[src/rtl/uart_rx.sv]
// UART receiver: 8 data bits LSB first, even parity, 1 stop bit.
// Oversamples the line, validates the frame and writes good bytes to a byte RAM.
// A 0x00 byte terminates a message: done pulses and the address restarts at 0.
module uart_rx #(
  parameter int unsigned OVERSAMPLE = 16,
  parameter int unsigned ADDR_W     = 8
) (
  input  logic              clk,
  input  logic              rst_n,
  input  logic              rx,
  output logic [ADDR_W-1:0] wr_addr,
  output logic [7:0]        wr_data,
  output logic              wr_en,
  output logic              done,
  output logic              parity_err,
  output logic              frame_err,
  output logic              idle
);

  localparam int unsigned CntW = $clog2(OVERSAMPLE);
  localparam logic [CntW-1:0] CntLast = CntW'(OVERSAMPLE - 1);
  localparam logic [CntW-1:0] CntMid  = CntW'(OVERSAMPLE / 2 - 1);

  typedef enum logic [2:0] {
    StIdle,
    StStart,
    StData,
    StParity,
    StStop,
    StBreak
  } state_e;

  state_e            state_q, state_d;
  logic [CntW-1:0]   cnt_q, cnt_d;
  logic [2:0]        bit_q, bit_d;
  logic [7:0]        shift_q, shift_d;
  logic              par_q, par_d;
  logic              rx_meta_q, rx_s_q;
  logic [ADDR_W-1:0] addr_q, addr_d;
  logic [7:0]        wr_data_q, wr_data_d;
  logic              wr_en_q, wr_en_d;
  logic              done_q, done_d;
  logic              perr_q, perr_d;
  logic              ferr_q, ferr_d;

  // Two-flop synchronizer; idle-high so reset does not look like a start edge.
  always_ff @(posedge clk or negedge rst_n) begin
    if (!rst_n) begin
      rx_meta_q <= 1'b1;
      rx_s_q    <= 1'b1;
    end else begin
      rx_meta_q <= rx;
      rx_s_q    <= rx_meta_q;
    end
  end

  // Frame state, counters and registered write-port outputs.
  always_ff @(posedge clk or negedge rst_n) begin
    if (!rst_n) begin
      state_q   <= StIdle;
      cnt_q     <= '0;
      bit_q     <= '0;
      shift_q   <= '0;
      par_q     <= 1'b0;
      addr_q    <= '0;
      wr_data_q <= '0;
      wr_en_q   <= 1'b0;
      done_q    <= 1'b0;
      perr_q    <= 1'b0;
      ferr_q    <= 1'b0;
    end else begin
      state_q   <= state_d;
      cnt_q     <= cnt_d;
      bit_q     <= bit_d;
      shift_q   <= shift_d;
      par_q     <= par_d;
      addr_q    <= addr_d;
      wr_data_q <= wr_data_d;
      wr_en_q   <= wr_en_d;
      done_q    <= done_d;
      perr_q    <= perr_d;
      ferr_q    <= ferr_d;
    end
  end

  // Next-state decode; every sample is taken at the middle of its bit.
  always_comb begin
    state_d   = state_q;
    cnt_d     = cnt_q;
    bit_d     = bit_q;
    shift_d   = shift_q;
    par_d     = par_q;
    wr_data_d = wr_data_q;
    wr_en_d   = 1'b0;
    done_d    = 1'b0;
    perr_d    = 1'b0;
    ferr_d    = 1'b0;

    // Address advances the cycle after a write; a terminator restarts the message.
    addr_d = addr_q;
    if (wr_en_q) begin
      addr_d = done_q ? '0 : addr_q + ADDR_W'(1);
    end

    unique case (state_q)
      StIdle: begin
        if (!rx_s_q) begin
          state_d = StStart;
          cnt_d   = '0;
          bit_d   = '0;
          par_d   = 1'b0;
        end
      end
      StStart: begin
        if (cnt_q == CntMid) begin
          cnt_d   = '0;
          state_d = rx_s_q ? StIdle : StData;
        end else begin
          cnt_d = cnt_q + CntW'(1);
        end
      end
      StData: begin
        if (cnt_q == CntLast) begin
          cnt_d          = '0;
          shift_d[bit_q] = rx_s_q;
          par_d          = par_q ^ rx_s_q;
          if (bit_q == 3'd7) begin
            state_d = StParity;
          end else begin
            bit_d = bit_q + 3'd1;
          end
        end else begin
          cnt_d = cnt_q + CntW'(1);
        end
      end
      StParity: begin
        if (cnt_q == CntLast) begin
          cnt_d   = '0;
          par_d   = par_q ^ rx_s_q;
          state_d = StStop;
        end else begin
          cnt_d = cnt_q + CntW'(1);
        end
      end
      StStop: begin
        if (cnt_q == CntLast) begin
          cnt_d = '0;
          if (!rx_s_q) begin
            // Framing error masks any parity error in the same frame.
            ferr_d  = 1'b1;
            state_d = StBreak;
          end else if (par_q) begin
            perr_d  = 1'b1;
            state_d = StIdle;
          end else begin
            wr_en_d   = 1'b1;
            wr_data_d = shift_q;
            done_d    = (shift_q == 8'h00);
            state_d   = StIdle;
          end
        end else begin
          cnt_d = cnt_q + CntW'(1);
        end
      end
      StBreak: begin
        if (rx_s_q) begin
          state_d = StIdle;
        end
      end
      default: begin
        state_d = StIdle;
      end
    endcase
  end

  assign wr_addr    = addr_q;
  assign wr_data    = wr_data_q;
  assign wr_en      = wr_en_q;
  assign done       = done_q;
  assign parity_err = perr_q;
  assign frame_err  = ferr_q;
  assign idle       = (state_q == StIdle);

endmodule
[config.mk]
export PLATFORM = asap7
export DESIGN_NAME = uart_rx
export DESIGN_NICKNAME = d
export VERILOG_FILES = /design/src/rtl/uart_rx.sv
export SDC_FILE = /design/constraint.sdc
export NUM_CORES = 1
export LEC_CHECK = 0
export BUFFER_PORTS_ARGS = -buffer_cell BUFx2_ASAP7_75t_R
export CAP_MARGIN = 5
export CORE_MARGIN = 3
export CORE_UTILIZATION = 60
export CORNER = BC
export CTS_BUF_LIST = BUFx16f_ASAP7_75t_R
export DETAILED_ROUTE_END_ITERATION = 10
export GPL_ROUTABILITY_DRIVEN = 0
export PLACE_DENSITY_LB_ADDON = 0.12
export SETUP_SLACK_MARGIN = 15.0
export SYNTH_ARGS = -nofsm -noshare
export SYNTH_HDL_FRONTEND = slang
export SYNTH_SLANG_ARGS = --single-unit
[constraint.sdc]
# times in ps, capacitances in fF
create_clock -name clk -period 369 [get_ports clk]
set_input_delay 73.8 -clock clk [delete_from_list [all_inputs] [get_ports clk]]
set_output_delay 73.8 -clock clk [all_outputs]
set_load 1 [all_outputs]
[asap7_excerpts/config.mk]
# Excerpt of asap7/config.mk
# A value set with ?= is a default, which the design's own settings replace.
export DONT_USE_CELLS          = *x1p*_ASAP7* *xp*_ASAP7*
export DONT_USE_CELLS          += SDF* ICG*
export MIN_ROUTING_LAYER       ?= M2
export MIN_CLK_ROUTING_LAYER   ?= M4
export MAX_ROUTING_LAYER       ?= M7
[asap7_excerpts/tech.lef]
# Excerpt of asap7/lef/asap7_tech_1x_201209.lef
LAYER M2
  TYPE ROUTING ;
  DIRECTION HORIZONTAL ;
  WIDTH 0.018 ;
  PITCH 0.045 0.036 ;
END M2
LAYER M3
  TYPE ROUTING ;
  DIRECTION VERTICAL ;
  PITCH 0.036 ;
  WIDTH 0.018 ;
END M3
LAYER M4
  TYPE ROUTING ;
  DIRECTION HORIZONTAL ;
  PITCH 0.048 ;
  WIDTH 0.024 ;
END M4
LAYER M5
  TYPE ROUTING ;
  DIRECTION VERTICAL ;
  PITCH 0.048 ;
  WIDTH 0.024 ;
END M5
LAYER M6
  TYPE ROUTING ;
  DIRECTION HORIZONTAL ;
  PITCH 0.064 ;
  WIDTH 0.032 ;
END M6
LAYER M7
  TYPE ROUTING ;
  DIRECTION VERTICAL ;
  PITCH 0.064 ;
  WIDTH 0.032 ;
  TYPE ROUTING ;
  DIRECTION VERTICAL ;
END M7
# Excerpt of asap7/lef/asap7sc7p5t_28_R_1x_220121a.lef
SITE asap7sc7p5t
  CLASS CORE ;
  SIZE 0.054 BY 0.270 ;
END asap7sc7p5t
[asap7_excerpts/setRC.tcl]
# Excerpt of asap7/setRC.tcl
# Resistance in kohm and capacitance in fF, per um of wire. Final timing uses extracted values instead.
set_layer_rc -layer M2 -resistance 4.62311E-02 -capacitance 1.84542E-01
set_layer_rc -layer M3 -resistance 3.63251E-02 -capacitance 1.53955E-01
set_layer_rc -layer M4 -resistance 2.03083E-02 -capacitance 1.89434E-01
set_layer_rc -layer M5 -resistance 1.93005E-02 -capacitance 1.71593E-01
set_layer_rc -layer M6 -resistance 1.18619E-02 -capacitance 1.76146E-01
set_layer_rc -layer M7 -resistance 1.25311E-02 -capacitance 1.47030E-01
set_wire_rc -signal -resistance 3.23151E-02 -capacitance 1.73323E-01
set_wire_rc -clock -resistance 5.13971E-02 -capacitance 1.44549E-01
[asap7_excerpts/cells.lib]
/* Parts of the Liberty data used for synthesis and timing (excerpt, values as in the source).
   Cells: for some kinds of gate, the type with the most total area after synthesis of the first
   run. Some cells of the worst setup path after synthesis of the first run are included. Delay
   tables are given for some arcs of that path, cut to the rows and columns near its slews and
   loads. Where several tables fit an arc's edges, the slowest sets its delay; tables that set no
   delay on this path are left out. Units and nominal conditions, the same in each file, are given
   once. Other cells, attributes and tables are omitted. */
/* asap7/lib/NLDM/asap7sc7p5t_INVBUF_RVT_FF_nldm_220122.lib.gz */
library (asap7sc7p5t_INVBUF_RVT_FF_nldm_211120) {
  delay_model : table_lookup;
  capacitive_load_unit (1,ff);
  leakage_power_unit : "1pW";
  time_unit : "1ps";
  voltage_unit : "1V";
  nom_temperature : 0;
  nom_voltage : 0.77;
  operating_conditions (PVT_0P77V_0C) {
    process : 1;
    temperature : 0;
    voltage : 0.77;
  }
  lu_table_template (delay_template_7x7_x1) {
    variable_1 : input_net_transition;
    variable_2 : total_output_net_capacitance;
  }
  cell (BUFx6f_ASAP7_75t_R) {
    area : 0.1458;
    pin (Y) {
      direction : output;
      function : "A";
      timing () {
        related_pin : "A";
        timing_sense : positive_unate;
        timing_type : combinational;
        cell_fall (delay_template_7x7_x1) {
          index_1 ("10, 20, 40");
          index_2 ("5.76, 11.52, 23.04");
          values ( \
            "14.9841, 17.745, 22.5971", \
            "18.0847, 20.795, 25.6444", \
            "22.59, 25.426, 30.38" \
          );
        }
      }
    }
    pin (A) {
      direction : input;
      capacitance : 1.33316;
    }
  }
  cell (INVx1_ASAP7_75t_R) {
    area : 0.04374;
    leakage_power () {
      value : 32.6162;
    }
    pin (Y) {
      direction : output;
      function : "!A";
    }
    pin (A) {
      direction : input;
      capacitance : 0.683716;
    }
  }
}
/* asap7/lib/NLDM/asap7sc7p5t_OA_RVT_FF_nldm_211120.lib.gz */
library (asap7sc7p5t_OA_RVT_FF_nldm_211120) {
  lu_table_template (delay_template_7x7_x1) {
    variable_1 : input_net_transition;
    variable_2 : total_output_net_capacitance;
  }
  cell (OA21x2_ASAP7_75t_R) {
    area : 0.10206;
    leakage_power () {
      value : 118.393;
    }
    pin (Y) {
      direction : output;
      function : "(A1 * B) + (A2 * B)";
      timing () {
        related_pin : "B";
        timing_sense : positive_unate;
        timing_type : combinational;
        when : "(A1 * !A2)";
        cell_rise (delay_template_7x7_x1) {
          index_1 ("10, 20");
          index_2 ("1.44, 2.88");
          values ( \
            "17.1387, 19.688", \
            "18.9316, 21.4773" \
          );
        }
      }
    }
    pin (A1) {
      direction : input;
      capacitance : 0.618357;
    }
    pin (A2) {
      direction : input;
      capacitance : 0.64849;
    }
    pin (B) {
      direction : input;
      capacitance : 0.636321;
    }
  }
}
/* asap7/lib/NLDM/asap7sc7p5t_SIMPLE_RVT_FF_nldm_211120.lib.gz */
library (asap7sc7p5t_SIMPLE_RVT_FF_nldm_250407) {
  lu_table_template (delay_template_7x7) {
    variable_1 : input_net_transition;
    variable_2 : total_output_net_capacitance;
  }
  cell (NAND2x1_ASAP7_75t_R) {
    area : 0.08748;
    cell_leakage_power : 73.0228;
    leakage_power () {
      value : 73.0228;
    }
    pin (Y) {
      direction : output;
      function : "(!A) + (!B)";
      timing () {
        related_pin : "B";
        timing_sense : negative_unate;
        timing_type : combinational;
        cell_rise (delay_template_7x7) {
          index_1 ("10, 20");
          index_2 ("0.72, 1.44");
          values ( \
            "7.80387, 9.91639", \
            "10.0462, 12.84" \
          );
        }
      }
    }
    pin (A) {
      direction : input;
      capacitance : 1.07898;
    }
    pin (B) {
      direction : input;
      capacitance : 1.08055;
    }
  }
  cell (OR3x2_ASAP7_75t_R) {
    area : 0.10206;
    pin (Y) {
      direction : output;
      function : "(A) + (B) + (C)";
      timing () {
        related_pin : "B";
        timing_sense : positive_unate;
        timing_type : combinational;
        cell_fall (delay_template_7x7) {
          index_1 ("5, 10, 20, 40");
          index_2 ("1.44, 2.88, 5.76, 11.52");
          values ( \
            "23.9023, 26.8267, 31.5432, 39.4717", \
            "24.965, 27.8852, 32.607, 40.5387", \
            "27.2098, 30.1221, 34.8466, 42.7785", \
            "31.377, 34.3458, 39.1263, 47.0778" \
          );
        }
      }
    }
    pin (A) {
      direction : input;
      capacitance : 0.654571;
    }
    pin (B) {
      direction : input;
      capacitance : 0.613134;
    }
    pin (C) {
      direction : input;
      capacitance : 0.643408;
    }
  }
  cell (OR4x1_ASAP7_75t_R) {
    area : 0.10206;
    pin (Y) {
      direction : output;
      function : "(A) + (B) + (C) + (D)";
      timing () {
        related_pin : "B";
        timing_sense : positive_unate;
        timing_type : combinational;
        cell_fall (delay_template_7x7) {
          index_1 ("20, 40, 80");
          index_2 ("0.72, 1.44");
          values ( \
            "26.8262, 29.6945", \
            "30.6761, 33.656", \
            "36.7553, 39.7957" \
          );
        }
      }
      timing () {
        related_pin : "D";
        timing_sense : positive_unate;
        timing_type : combinational;
        cell_fall (delay_template_7x7) {
          index_1 ("5, 10, 20");
          index_2 ("0.72, 1.44, 2.88");
          values ( \
            "25.4774, 28.3551, 33.0621", \
            "26.2724, 29.148, 33.85", \
            "27.7786, 30.6621, 35.3639" \
          );
        }
      }
    }
    pin (A) {
      direction : input;
      capacitance : 0.65693;
    }
    pin (B) {
      direction : input;
      capacitance : 0.613645;
    }
    pin (C) {
      direction : input;
      capacitance : 0.612334;
    }
    pin (D) {
      direction : input;
      capacitance : 0.630443;
    }
  }
}
/* asap7/lib/NLDM/asap7sc7p5t_SEQ_RVT_FF_nldm_220123.lib */
library (asap7sc7p5t_SEQ_RVT_FF_nldm_220123) {
  lu_table_template (delay_template_7x7) {
    variable_1 : input_net_transition;
    variable_2 : total_output_net_capacitance;
  }
  cell (DFFASRHQNx1_ASAP7_75t_R) {
    area : 0.37908;
    leakage_power () {
      value : 190.671;
    }
    pin (QN) {
      direction : output;
      function : "IQN";
      timing () {
        related_pin : "CLK";
        timing_sense : non_unate;
        timing_type : rising_edge;
        cell_fall (delay_template_7x7) {
          index_1 ("5, 10");
          index_2 ("2.88, 5.76");
          values ( \
            "46.7566, 56.3899", \
            "48.2945, 57.9249" \
          );
        }
      }
    }
    pin (CLK) {
      direction : input;
      capacitance : 0.503152;
    }
    pin (D) {
      direction : input;
      capacitance : 0.623429;
    }
    pin (RESETN) {
      direction : input;
      capacitance : 0.802909;
    }
    pin (SETN) {
      direction : input;
      capacitance : 1.16446;
    }
    ff (IQN,IQNN) {
      clear : "!SETN";
      clocked_on : "CLK";
      next_state : "!D";
      preset : "!RESETN";
    }
  }
}
==> Word-level counts from Yosys, hierarchy flattened <==
Cells that the tools add are included.
{ "word_totals": {"wordCells": 91, "reg_bits": 41, "output_inout_bits": 21, "input_bits": 3} }
{ "op_classes": {"muxes": 40, "add_sub_neg": 3, "n_eq_ne": 17, "n_bitwise": 2, "reduce_logical": 14, "magnitude_cmp": 2} }
{ "op_table": {"columns": ["op", "n"], "rows": [
  ["$mux W3", 11],
  ["$mux W1", 18],
  ["$pmux W3 S6", 1],
  ["$ne A2 B2 Y1 const B", 8],
  ["$mux W4", 3],
  ["$pmux W4 S3", 1],
  ["$eq A3 B3 Y1 const B", 3],
  ["$add A8 B1 Y8 const B", 1],
  ["$bwmux W8", 1],
  ["$logic_not A8 Y1", 1],
  ["$mux W8", 1],
  ["$reduce_and A4 Y1", 2],
  ["$reduce_and A7 Y1", 1],
  ["$eq A3 B2 Y1 const B", 2],
  ["$pmux W3 S2", 1],
  ["$add A4 B1 Y4 const B", 1],
  ["$eq A4 B3 Y1 const B", 1],
  ["$eq A4 B4 Y1 const B", 1],
  ["$lt A3 B4 Y1 const B", 1],
  ["$reduce_and A2 Y1", 2],
  ["$reduce_bool A2 Y1", 2],
  ["$add A3 B1 Y3 const B", 1],
  ["$demux W1 S3", 1],
  ["$eq A3 B1 Y1 const B", 1],
  ["other kinds (12)", 12]
]} }

==> Longest topological paths before layout <==
Gate-level depths: netlist of the first run.
{ "depth": {"ltp_word": 5, "mapped_depth": 8, "ltp_nobuf": 5} }

==> Least setup slack after synthesis of the first run <==
OpenSTA, ideal clock, no wires.
{ "synth_path": {"path_kind": "flip-flop to flip-flop", "start": "reg cnt_q[1]", "end": "reg shift_q[6]", "n_path_buf": 1, "period_less_slack_ps": 201.5, "stages_incl_launch_ff": 7, "arrival_ps": 186.9, "path_slack_ps": 167.5, "setup_ps": 14.7, "required_time_ps": 354.3, "cell_sequence": "DFFASRHQNx1 OR4x1 BUFx6f OR3x2 OR4x1 NAND2x1 OA21x2"} }
{ "synth_between": {"elab_chain_len": 2} }
{ "synth_lines": {"columns": ["element", "line_no", "source"], "rows": [
  ["from (decl)", "34", "logic [CntW-1:0] cnt_q, cnt_d;"],
  ["from (signal assigned)", "73", "cnt_q <= cnt_d;"],
  ["$eq A4 B4 Y1", "123", "if (cnt_q == CntLast) begin"],
  ["$reduce_and A2 Y1 (no line)", null, null],
  ["to (signal assigned)", "75", "shift_q <= shift_d;"],
  ["to (decl)", "36", "logic [7:0] shift_q, shift_d;"]
]} }
No other way between the ends.
A chain may end at the register's enable or synchronous reset.

==> Final worst setup path of the first run <==
{ "layout_path": {"start": "reg state_q[1]", "end": "out idle"} }
{ "layout_between": {"elab_chain_len": 1} }
{ "layout_lines": {"columns": ["element", "line_no", "source"], "rows": [
  ["from (decl)", "33", "state_e state_q, state_d;"],
  ["from (signal assigned)", "60", "state_q <= StIdle;"],
  ["from (signal assigned)", "72", "state_q <= state_d;"],
  ["$logic_not A3 Y1", "182", "assign idle = (state_q == StIdle);"],
  ["to (decl)", "17", "output logic idle"]
]} }
No other way between the ends.

==> Use of the excerpt's cells after synthesis of the first run <==
{ "synth_cell_usage": {"columns": ["cell", "n", "total_area_um2"], "rows": [
  ["DFFASRHQNx1", 41, 15.542],
  ["NAND2x1", 21, 1.837],
  ["OA21x2", 17, 1.735],
  ["INVx1", 32, 1.400],
  ["BUFx6f", 3, 0.437],
  ["OR4x1", 3, 0.306],
  ["OR3x2", 1, 0.102],
  ["other types (25)", 103, 10.541],
  ["all cells", 221, 31.901]
]} }

==> Cell delays on the worst setup path before layout of the first run <==
OpenSTA, ideal clock, no wires.
{ "synth_launch": {"path_kind": "flip-flop to flip-flop", "launch_clk_at_ps": 0.0} }
{ "synth_arcs": {"columns": ["cell", "pins", "edge_in_out", "input_slew_ps", "load_cap_fF", "cell_delay_ps", "t_out_ps"], "rows": [
  ["DFFASRHQNx1", "CLK->QN", "rise->fall", 0.0, 4.91, 52.0, 52.0],
  ["OR4x1", "B->Y", "fall->fall", 36.5, 1.33, 32.5, 84.5],
  ["BUFx6f", "A->Y", "fall->fall", 13.7, 7.73, 17.1, 101.6],
  ["OR3x2", "B->Y", "fall->fall", 10.1, 3.72, 29.3, 130.9],
  ["OR4x1", "D->Y", "fall->fall", 16.0, 1.73, 31.0, 161.9],
  ["NAND2x1", "B->Y", "fall->rise", 15.1, 0.64, 8.7, 170.5],
  ["OA21x2", "B->Y", "rise->rise", 13.6, 0.62, 16.3, 186.9]
]} }
{ "synth_path_end": {"arrival_ps": 186.9, "required_time_ps": 354.3, "path_slack_ps": 167.5} }

==> impl_results.md, run 1 <==
* Total Die Area at 177 um^2
* Max-slew headroom at 0.585
* Remaining Overflow, GRT at 0
* Post-cts hold buffer count at 0
* Die width at 13.3 um
* Insertion delay to the later sink of the worst-skew pair at 32 ps
* Worst hold margin at 31.4 ps
* Overall power after layout at 0.616 mW
* Overall global routing resource usage at 0.0368
* Area growth, synth to finish at 17.3%
* Result of the run: finished clean
* Unrepaired setup endpoints after global routing: false
* Fraction of the cycle the final worst path needs at 0.672
* Worst min-delay path category: flop to flop
* Number of buffers added by the clock tree synthesis step at 5
* Yosys warning total at 1
* Fin crit period at 248 ps
* Setup WS post-layout at 121 ps
* DRC errors left at 0
* Final setup violation count at 0
* Yosys cell types at 32
* First-pass GRT wire length at 871 um
* Count of vias placed by the detailed router at 2155
* Max cap viols at 0
* Initial core utilization at 0.628
* Routing usage on M4 at 0.0131
* Maximum VDD drop at 4100 uV
* Share of synthesized cell area in and, or, nand and nor gates at 0.234
* Final number of max-transition violations at 0
* GR M2 Demand/Resource at 0.0905
* M2 Routed Length at 215 um
* Register area share after synthesis at 0.487
* Category of the critical setup timing path: flop to primary output
* CTS sink count at 41
* Post-synthesis share of cell area spent on xor and xnor gates at 0.0151
* TritonCTS clock tree: built
* Synthesized-area fraction occupied by ao, oa, aoi and oai cells at 0.174
* Post-Syn Area at 31.9 um^2
* Cell Pwr Density at 16400 nW/um^2
* Site Rows at 26
* M3 usage at 0.0654
* Number of nets in the layout at 282
* M4 WL at 49 um
* Post-detailed-routing wire length at 526 um
* Die span in y at 13.3 um
* Number of hold violations in the final report at 0
* Instance area after placement at 35.6 um^2
* Largest net degree at the start of global routing at 42
* Category of the worst setup path launch point: flop
* Core area at 50.8 um^2
* Final cell utilization of the core at 0.737
* Endpoint class of the critical path: primary output
* Busiest metal layer after global routing: M2
* Post-cts sizing count at 0
* Adder and majority cell fraction of the synthesized area at 0
* Register bit total from synthesis at 41
* Final clock skew at 2.66 ps
* Count of non-filler cells in the finished layout at 332
* Cell count after synthesis at 221
* Number of primary I/O pins at 24
* Deepest clock path buffer count at 2
* Clock tree root buffer cell: BUFx16f_ASAP7_75t_R
* Final setup TNS at 0 ps
* Combinational family with the most area after synthesis: simple AND/OR/NAND/NOR gates
* Pre-antenna DRT Iters at 3
* Sum of net half-perimeters after detailed placement at 397 um
* Final routed wire length divided by cell count at 1.58 um
* Clock transition at the registers of the reported paths at 8 ps
* Worst-case setup slack after placement at 127 ps
* Placed instance count at 324
* Peak fanout along the critical path at 13
* M3 routed WL at 248 um
* DR vias/cell at 6.49
* Fraction of layout cells with a size suffix above 1 at 0.232
* Mean instance size in the synthesized netlist at 0.144 um^2
* Via count of the first global-routing pass at 1805
* Post-CTS setup buffer count at 0
* Number of diodes at 0
* Number of DRC markers in iteration 0 at 77
* WP data required at 295 ps
* Finished layout cell area at 37.4 um^2
* Count of nets left with antenna violations after detail routing at 0
* Static Leakage at 18.3 nW
* IO buf count at 23
* Worst EP arrival at 174 ps
* Worst Max-Slew Pin Slew at 133 ps
* Number of H-tree levels at 2
* Max Fclk at 4040 MHz
-- final cells by class --
type | count | area (um^2)
tie | 41 | 1.79
multi-input combinational | 133 | 13.5
timing repair buffer | 24 | 1.76
inverter | 33 | 1.46
clock buffer | 5 | 1.60
fill | 274 | 13.4
clock inverter | 3 | 0.248
tap | 52 | 1.52
sequential | 41 | 15.5
-- worst max-delay path: stages, from the launching register on --
cell,delay [ps]
DFFASRHQNx1_ASAP7_75t_R,71
AND3x1_ASAP7_75t_R,46
BUFx2_ASAP7_75t_R,22
-- per-layer routing --
metal  share of wire  vias up
M1                 -      818
M2              0.41     1196
M3              0.47      125
M4             0.093       16
M5             0.023        0
M6                 0        0
M7                 0        -
-- cell usage after synthesis --
cell type / number / area (um^2)
BUFx6f_ASAP7_75t_R: 3 / 0.437
OR5x1_ASAP7_75t_R: 3 / 0.350
TIEHIx1_ASAP7_75t_R: 1 / 0.0437
AND3x4_ASAP7_75t_R: 1 / 0.204
AO22x1_ASAP7_75t_R: 2 / 0.262
OA211x2_ASAP7_75t_R: 2 / 0.233
AND4x1_ASAP7_75t_R: 4 / 0.408
AND3x1_ASAP7_75t_R: 13 / 1.14
DFFASRHQNx1_ASAP7_75t_R: 41 / 15.5
NAND2x1_ASAP7_75t_R: 21 / 1.84
AO21x1_ASAP7_75t_R: 12 / 1.05
NOR3x1_ASAP7_75t_R: 2 / 0.321
NOR2x1_ASAP7_75t_R: 7 / 0.612
OR2x2_ASAP7_75t_R: 4 / 0.350
OAI21x1_ASAP7_75t_R: 5 / 0.583
XOR2x2_ASAP7_75t_R: 1 / 0.160
AO221x1_ASAP7_75t_R: 1 / 0.146
INVx2_ASAP7_75t_R: 1 / 0.0583
AOI22x1_ASAP7_75t_R: 1 / 0.146
OR3x2_ASAP7_75t_R: 1 / 0.102
AOI211x1_ASAP7_75t_R: 2 / 0.350
BUFx12f_ASAP7_75t_R: 1 / 0.262
AO32x1_ASAP7_75t_R: 3 / 0.350
OR3x1_ASAP7_75t_R: 13 / 1.14
AND2x2_ASAP7_75t_R: 4 / 0.350
AND5x1_ASAP7_75t_R: 3 / 0.350
OA21x2_ASAP7_75t_R: 17 / 1.74
INVx1_ASAP7_75t_R: 32 / 1.40
AOI21x1_ASAP7_75t_R: 6 / 0.700
BUFx2_ASAP7_75t_R: 9 / 0.656
OR4x1_ASAP7_75t_R: 3 / 0.306
XNOR2x2_ASAP7_75t_R: 2 / 0.321
-- sequential cells by signal, indices dropped and copies added (netlist names) --
signal,flops
rx_s_q,1
par_q,1
state_q,3
rx_meta_q,1
parity_err,1
done,1
cnt_q,4
bit_q,3
shift_q,8
frame_err,1
wr_addr,8
wr_data,8
wr_en,1
-- where the power goes --
group | internal (mW) | total (mW) | switching [mW]
combinational | 0.0982 | 0.197 | 0.0990
sequential | 0.160 | 0.219 | 0.0581
clock | 0.128 | 0.200 | 0.0716
-- worst paths after layout --
| kind | from | to | slack (ps) | cells past startpoint |
|---|---|---|---|---|
| min in group asynchronous | rst_n | wr_data[3] | 63 | 1 |
| max in group asynchronous | rst_n | rx_meta_q | 247 | 1 |
| setup / recovery | state_q[1] | idle | 121 | 2 |
| hold / removal | rx_meta_q | rx_s_q | 31 | 1 |
| setup reg to reg | cnt_q[0] | done | 123 | 4 |
| hold reg to reg | rx_meta_q | rx_s_q | 31 | 1 |
-- kinds of logic (layout without fill, tap and decap cells) --
logic type / count (synthesis) / after routing
AND/OR/NAND/NOR: 79 / 79
AO/OA/AOI/OAI: 51 / 51
buffers and inverters: 46 / 65
flip-flops: 41 / 41
XOR/XNOR: 3 / 3
other: 1 / 41
-- cells in the final DEF, fill, tap and decap left out, types with 5 or more instances in the layout --
master	synthesis	routed
AND3x1_ASAP7_75t_R	13	13
AO21x1_ASAP7_75t_R	12	12
AOI21x1_ASAP7_75t_R	6	6
BUFx16f_ASAP7_75t_R	0	5
BUFx2_ASAP7_75t_R	9	23
DFFASRHQNx1_ASAP7_75t_R	41	41
INVx1_ASAP7_75t_R	32	32
NAND2x1_ASAP7_75t_R	21	21
NOR2x1_ASAP7_75t_R	7	7
OA21x2_ASAP7_75t_R	17	17
OAI21x1_ASAP7_75t_R	5	5
OR3x1_ASAP7_75t_R	13	13
TIEHIx1_ASAP7_75t_R	1	41
Note: power is estimated with default switching activity, not from simulation.
==> inputs of run 2 (changes only) <==
--- a/config.mk
+++ b/config.mk
@@ -8,7 +8,7 @@
 export BUFFER_PORTS_ARGS = -buffer_cell BUFx2_ASAP7_75t_R
 export CAP_MARGIN = 5
 export CORE_MARGIN = 3
-export CORE_UTILIZATION = 60
+export CORE_UTILIZATION = 53
 export CORNER = BC
 export CTS_BUF_LIST = BUFx16f_ASAP7_75t_R
 export DETAILED_ROUTE_END_ITERATION = 10
==> constraint.sdc (replaced) <==
# times in ps, capacitances in fF
create_clock -name clk -period 220 [get_ports clk]
set_input_delay 44 -clock clk [delete_from_list [all_inputs] [get_ports clk]]
set_output_delay 44 -clock clk [all_outputs]
set_load 1 [all_outputs]
==> impl_results.md, run 2 (same netlist as run 1, synthesis figures left out) <==
* Die width at 13.8 um
* Top library cells by usage in the layout, fill and taps aside: DFFASRHQNx1_ASAP7_75t_R, TIEHIx1_ASAP7_75t_R, INVx1_ASAP7_75t_R
* List of cells traversed by the critical path: OR4x2, OR3x2, OR4x1, NAND2x1, OA21x2
* Switching share of total power at 0.362
* Unrepaired setup endpoints after global routing: false
* Site Rows at 27
* Insertion delay to the later sink of the worst-skew pair at 32 ps
* Number of DRC markers in iteration 0 at 44
* Overall global routing resource usage at 0.0355
* Cell Pwr Density at 28200 nW/um^2
* Worst hold margin at 10.7 ps
* Die span in y at 13.8 um
* First-pass GRT wire length at 917 um
* Initial core utilization at 0.567
* Critical-path cell with the highest stage delay: DFFASRHQNx1_ASAP7_75t_R
* Core area at 56.3 um^2
* Reported net switching power at 0.399 mW
* Count of cells along the worst register-to-register path at 5
* Post-detailed-routing wire length at 549 um
* Share of total power in combinational logic at 0.409
* Via count of the first global-routing pass at 1904
* Fraction of the cycle the final worst path needs at 0.907
* Reg2Reg Launch Point: cnt_q[2]
* Placed instance count at 338
* Result of the run: finished clean
* Final setup violation count at 0
* Fill count at 307
* Worst Path Buf+Inv at 0
* Max Fclk at 5010 MHz
* Max cap viols at 0
* Remaining Overflow, GRT at 0
* Static Leakage at 20.1 nW
* Count of nets left with antenna violations after detail routing at 0
* Delay contributed by the slowest stage of the critical path at 50 ps
* Internal power consumption at 0.705 mW
* CTS sink count at 41
* Number of primary I/O pins at 24
* Clock transition at the registers of the reported paths at 9 ps
* Register-to-Register Setup Slack at 20 ps
* Endpoint class of the critical path: flop
* Part of the total power dissipated in sequential elements at 0.287
* Number of diodes at 0
* Max-slew headroom at 0.742
* Endpoint of the lowest-slack register-to-register path: shift_q[6]
* Total Die Area at 189 um^2
* Fraction of layout cells with a size suffix above 1 at 0.288
* Deepest clock path buffer count at 2
* Clock network power share at 0.303
* Sum of net half-perimeters after detailed placement at 421 um
* M2 Routed Length at 224 um
* WP data required at 237 ps
* Final routed wire length divided by cell count at 1.56 um
* Finished layout cell area at 39.2 um^2
* Count of vias placed by the detailed router at 2161
* Number of buffers added by the clock tree synthesis step at 5
* Hold EP: rx_meta_q
* Final number of max-transition violations at 0
* Number of cells on the worst hold path at 1
* DRC errors left at 0
* Category of the worst setup path launch point: flop
* TritonCTS clock tree: built
* DR vias/cell at 6.12
* Count of non-filler cells in the finished layout at 353
* Worst min-delay path category: input pin to flop
* Pre-antenna DRT Iters at 4
* Peak fanout along the critical path at 6
* Number of nets in the layout at 301
* Number of H-tree levels at 2
* Worst EP arrival at 217 ps
* Stages on the worst setup path at 5
* Final setup TNS at 0 ps
* M4 WL at 47 um
* Instance area after placement at 36.7 um^2
* Fin crit period at 200 ps
* Final clock skew at 2.58 ps
* IO buf count at 23
* Area growth, synth to finish at 22.8%
* Startpoint of the tightest hold check path: rx
* Final cell utilization of the core at 0.696
* Clock tree root buffer cell: BUFx16f_ASAP7_75t_R
* Worst Max-Slew Pin Slew at 82.7 ps
* Number of hold violations in the final report at 0
* Maximum VDD drop at 6870 uV
* Largest net degree at the start of global routing at 27
* Category of the critical setup timing path: flop to flop
* M3 routed WL at 267 um
* Delay-heaviest family, CP: simple AND/OR/NAND/NOR gates
## run 2: worst max-delay path by stage
stage / start / endpoint / slack [ps]
global placement: cnt_q[2] / shift_q[6] / 22
finish: cnt_q[2] / shift_q[6] / 20
CTS: state_q[1] / wr_data[5] / 18
detailed placement: state_q[1] / wr_data[3] / 19
global route: cnt_q[2] / shift_q[6] / 17
floorplan: cnt_q[1] / shift_q[6] / 18
## run 2: power groups by stage
stage                     Clock [mW]  Sequential [mW]  Combinational [mW]
after floorplan                    0            0.317               0.366
after global placement             0            0.336               0.399
after detailed placement           0            0.336               0.400
after CTS                      0.339            0.320               0.438
after global routing           0.349            0.321               0.472
final                          0.335            0.317               0.452
## run 2: area by class of cell
type / count / area (um^2) / share of cell area
tie cells: 41 / 1.79 / 0.0458
clock buffers: 5 / 1.60 / 0.0410
multi-input cells: 133 / 13.5 / 0.345
flip-flops and latches: 41 / 15.5 / 0.397
clock inverters: 3 / 0.248 / 0.00633
inverters: 33 / 1.46 / 0.0372
well taps: 54 / 1.57 / 0.0402
repair buffers: 43 / 3.41 / 0.0871
## run 2: routing by layer
metal,vias to the layer above,share of wire,GRT usage
M3,124,0.49,0.0683
M5,0,0.016,0.00750
M4,16,0.086,0.0103
M6,0,0,0
M2,1165,0.41,0.0854
M7,-,0,0
M1,856,-,-
## run 2: timing repair
action / 4_1_cts / 5_1_grt
gates cloned: 0 / 0
hold buffers: 0 / 0
gates resized for setup: 1 / 1
endpoints found under the setup margin: 1 / 9
setup buffers: 5 / 2
## run 2: stage by stage
stage	power [mW]	setup slack, ps
floorplan	0.683	18.5
global placement	0.736	21.6
detailed placement	0.736	18.6
CTS	1.10	18.1
global route	1.14	17.0
finish	1.10	20.4
==> inputs of run 3 (changes only) <==
--- a/config.mk
+++ b/config.mk
@@ -7,10 +7,8 @@
 export LEC_CHECK = 0
 export BUFFER_PORTS_ARGS = -buffer_cell BUFx2_ASAP7_75t_R
 export CAP_MARGIN = 5
-export CORE_MARGIN = 3
 export CORE_UTILIZATION = 53
 export CORNER = BC
-export CTS_BUF_LIST = BUFx16f_ASAP7_75t_R
 export DETAILED_ROUTE_END_ITERATION = 10
 export GPL_ROUTABILITY_DRIVEN = 0
 export PLACE_DENSITY_LB_ADDON = 0.12
==> impl_results.md, run 3 (same netlist as run 1, synthesis figures left out) <==
* Result of the run: finished clean
* Die width at 9.76 um
* Sum of net half-perimeters after detailed placement at 379 um
* Delay-heaviest family, CP: simple AND/OR/NAND/NOR gates
* Final setup TNS at 0 ps
* Number of buffers added by the clock tree synthesis step at 5
* Area growth, synth to finish at 20.2%
* Category of the worst setup path launch point: flop
* Share of total power in combinational logic at 0.495
* Fraction of layout cells with a size suffix above 1 at 0.289
* Number of hold violations in the final report at 0
* Final cell utilization of the core at 0.657
* Top library cells by usage in the layout, fill and taps aside: DFFASRHQNx1_ASAP7_75t_R, TIEHIx1_ASAP7_75t_R, INVx1_ASAP7_75t_R
* Via count of the first global-routing pass at 1883
* Core area at 58.4 um^2
* Die span in y at 9.76 um
* Total Die Area at 95.2 um^2
* Insertion delay to the later sink of the worst-skew pair at 40 ps
* Worst Path Buf+Inv at 0
* Delay contributed by the slowest stage of the critical path at 50 ps
* Remaining Overflow, GRT at 0
* Pre-antenna DRT Iters at 4
* Routing usage on M4 at 0.0186
* Category of the critical setup timing path: flop to flop
* TritonCTS clock tree: built
* Final number of max-transition violations at 0
* Worst Max-Slew Pin Slew at 59.4 ps
* Endpoint class of the critical path: flop
* Clock tree root buffer cell: BUFx2_ASAP7_75t_R
* Number of H-tree levels at 2
* First-pass GRT wire length at 865 um
* M2 Routed Length at 216 um
* Maximum VDD drop at 6270 uV
* M3 usage at 0.127
* Number of DRC markers in iteration 0 at 53
* List of cells traversed by the critical path: OR4x1, OR3x2, OR4x1, NAND2x1, OA21x2
* Post-detailed-routing wire length at 501 um
* Static Leakage at 18.9 nW
* Count of vias placed by the detailed router at 2151
* CTS sink count at 41
* Final routed wire length divided by cell count at 1.40 um
* Number of nets in the layout at 303
* GR M2 Demand/Resource at 0.171
* Deepest clock path buffer count at 2
* Clock network power share at 0.167
* Final clock skew at 3.72 ps
* Overall global routing resource usage at 0.0685
* DRC errors left at 0
* Site Rows at 28
* Peak fanout along the critical path at 6
* IO buf count at 23
* Initial core utilization at 0.546
* Max Fclk at 5030 MHz
* Max cap viols at 0
* Fin crit period at 199 ps
* Unrepaired setup endpoints after global routing: false
* Switching share of total power at 0.409
* Max-slew headroom at 0.814
* Number of diodes at 0
* Worst hold margin at 6.71 ps
* Reported net switching power at 0.374 mW
* Internal power consumption at 0.541 mW
* Critical-path cell with the highest stage delay: DFFASRHQNx1_ASAP7_75t_R
* Number of primary I/O pins at 24
* Worst EP arrival at 226 ps
* Busiest metal layer after global routing: M2
* WP data required at 247 ps
* Part of the total power dissipated in sequential elements at 0.338
* Final setup violation count at 0
* M4 WL at 25 um
* Cell with the most instances on the worst path: OR4x1_ASAP7_75t_R
* Clock transition at the registers of the reported paths at 29 ps
* Largest net degree at the start of global routing at 19
* Count of nets left with antenna violations after detail routing at 0
* Overall power after layout at 0.916 mW
* M3 routed WL at 248 um
* Fraction of the cycle the final worst path needs at 0.904
* DR vias/cell at 6.03
* Cell Pwr Density at 23900 nW/um^2
* Worst min-delay path category: input pin to asynchronous set/reset pin
-- run 3: cell count changes in the layout (fill, tap and decap cells not counted), sizes merged --
| cell | change |
|---|---|
| BUF | +3 |
| INV | -1 |
-- run 3: final timing paths --
path	start	endpoint	slack, ps	cells past startpoint
worst max-delay path	cnt_q[2]	shift_q[6]	21	5
worst min-delay path	rst_n	shift_q[6]	7	1
max in group asynchronous	rst_n	state_q[2]	167	2
worst max register to register	cnt_q[2]	shift_q[6]	21	5
min in group clk	rx	rx_meta_q	11	2
worst min register to register	rx_meta_q	rx_s_q	32	1
-- run 3: what timing repair did --
| item | CTS | global route |
|---|---|---|
| setup endpoints to repair | 1 | 5 |
| endpoints found under the hold margin | 1 | 0 |
| pin swaps | 0 | 0 |
| hold buffers | 1 | 0 |
| setup buffers | 3 | 1 |
| gates resized for setup | 1 | 1 |
-- run 3: area by class of cell --
| cell class | count | area [um^2] |
|---|---|---|
| Fill cell | 337 | 20.0 |
| Sequential cell | 41 | 15.5 |
| Tie cell | 41 | 1.79 |
| Multi-Input combinational cell | 133 | 13.6 |
| Tap cell | 56 | 1.63 |
| Inverter | 33 | 1.46 |
| Timing Repair Buffer | 45 | 3.59 |
| Clock inverter | 2 | 0.160 |
| Clock buffer | 6 | 0.539 |
-- run 3: routing by layer --
layer / up-vias / share of wire
M6: 0 / 0
M7: - / 0
M3: 78 / 0.50
M2: 1194 / 0.43
M4: 19 / 0.050
M5: 0 / 0.022
M1: 860 / -
-- run 3: power by group through the flow --
stage | sequential [mW] | clock [mW] | combinational [mW]
CTS | 0.310 | 0.156 | 0.442
detailed placement | 0.332 | 0 | 0.409
floorplan | 0.317 | 0 | 0.366
finish | 0.309 | 0.153 | 0.453
global placement | 0.332 | 0 | 0.408
global route | 0.312 | 0.164 | 0.474
-- run 3: through the flow --
stage / setup slack (ps) / instances / area [um^2]
floorplan: 18.5 / 261 / 33.7
global placement: 24.4 / 344 / 37.1
detailed placement: 22.3 / 344 / 37.1
CTS: 15.1 / 356 / 38.1
global route: 15.5 / 357 / 38.3
finish: 21.2 / 357 / 38.3
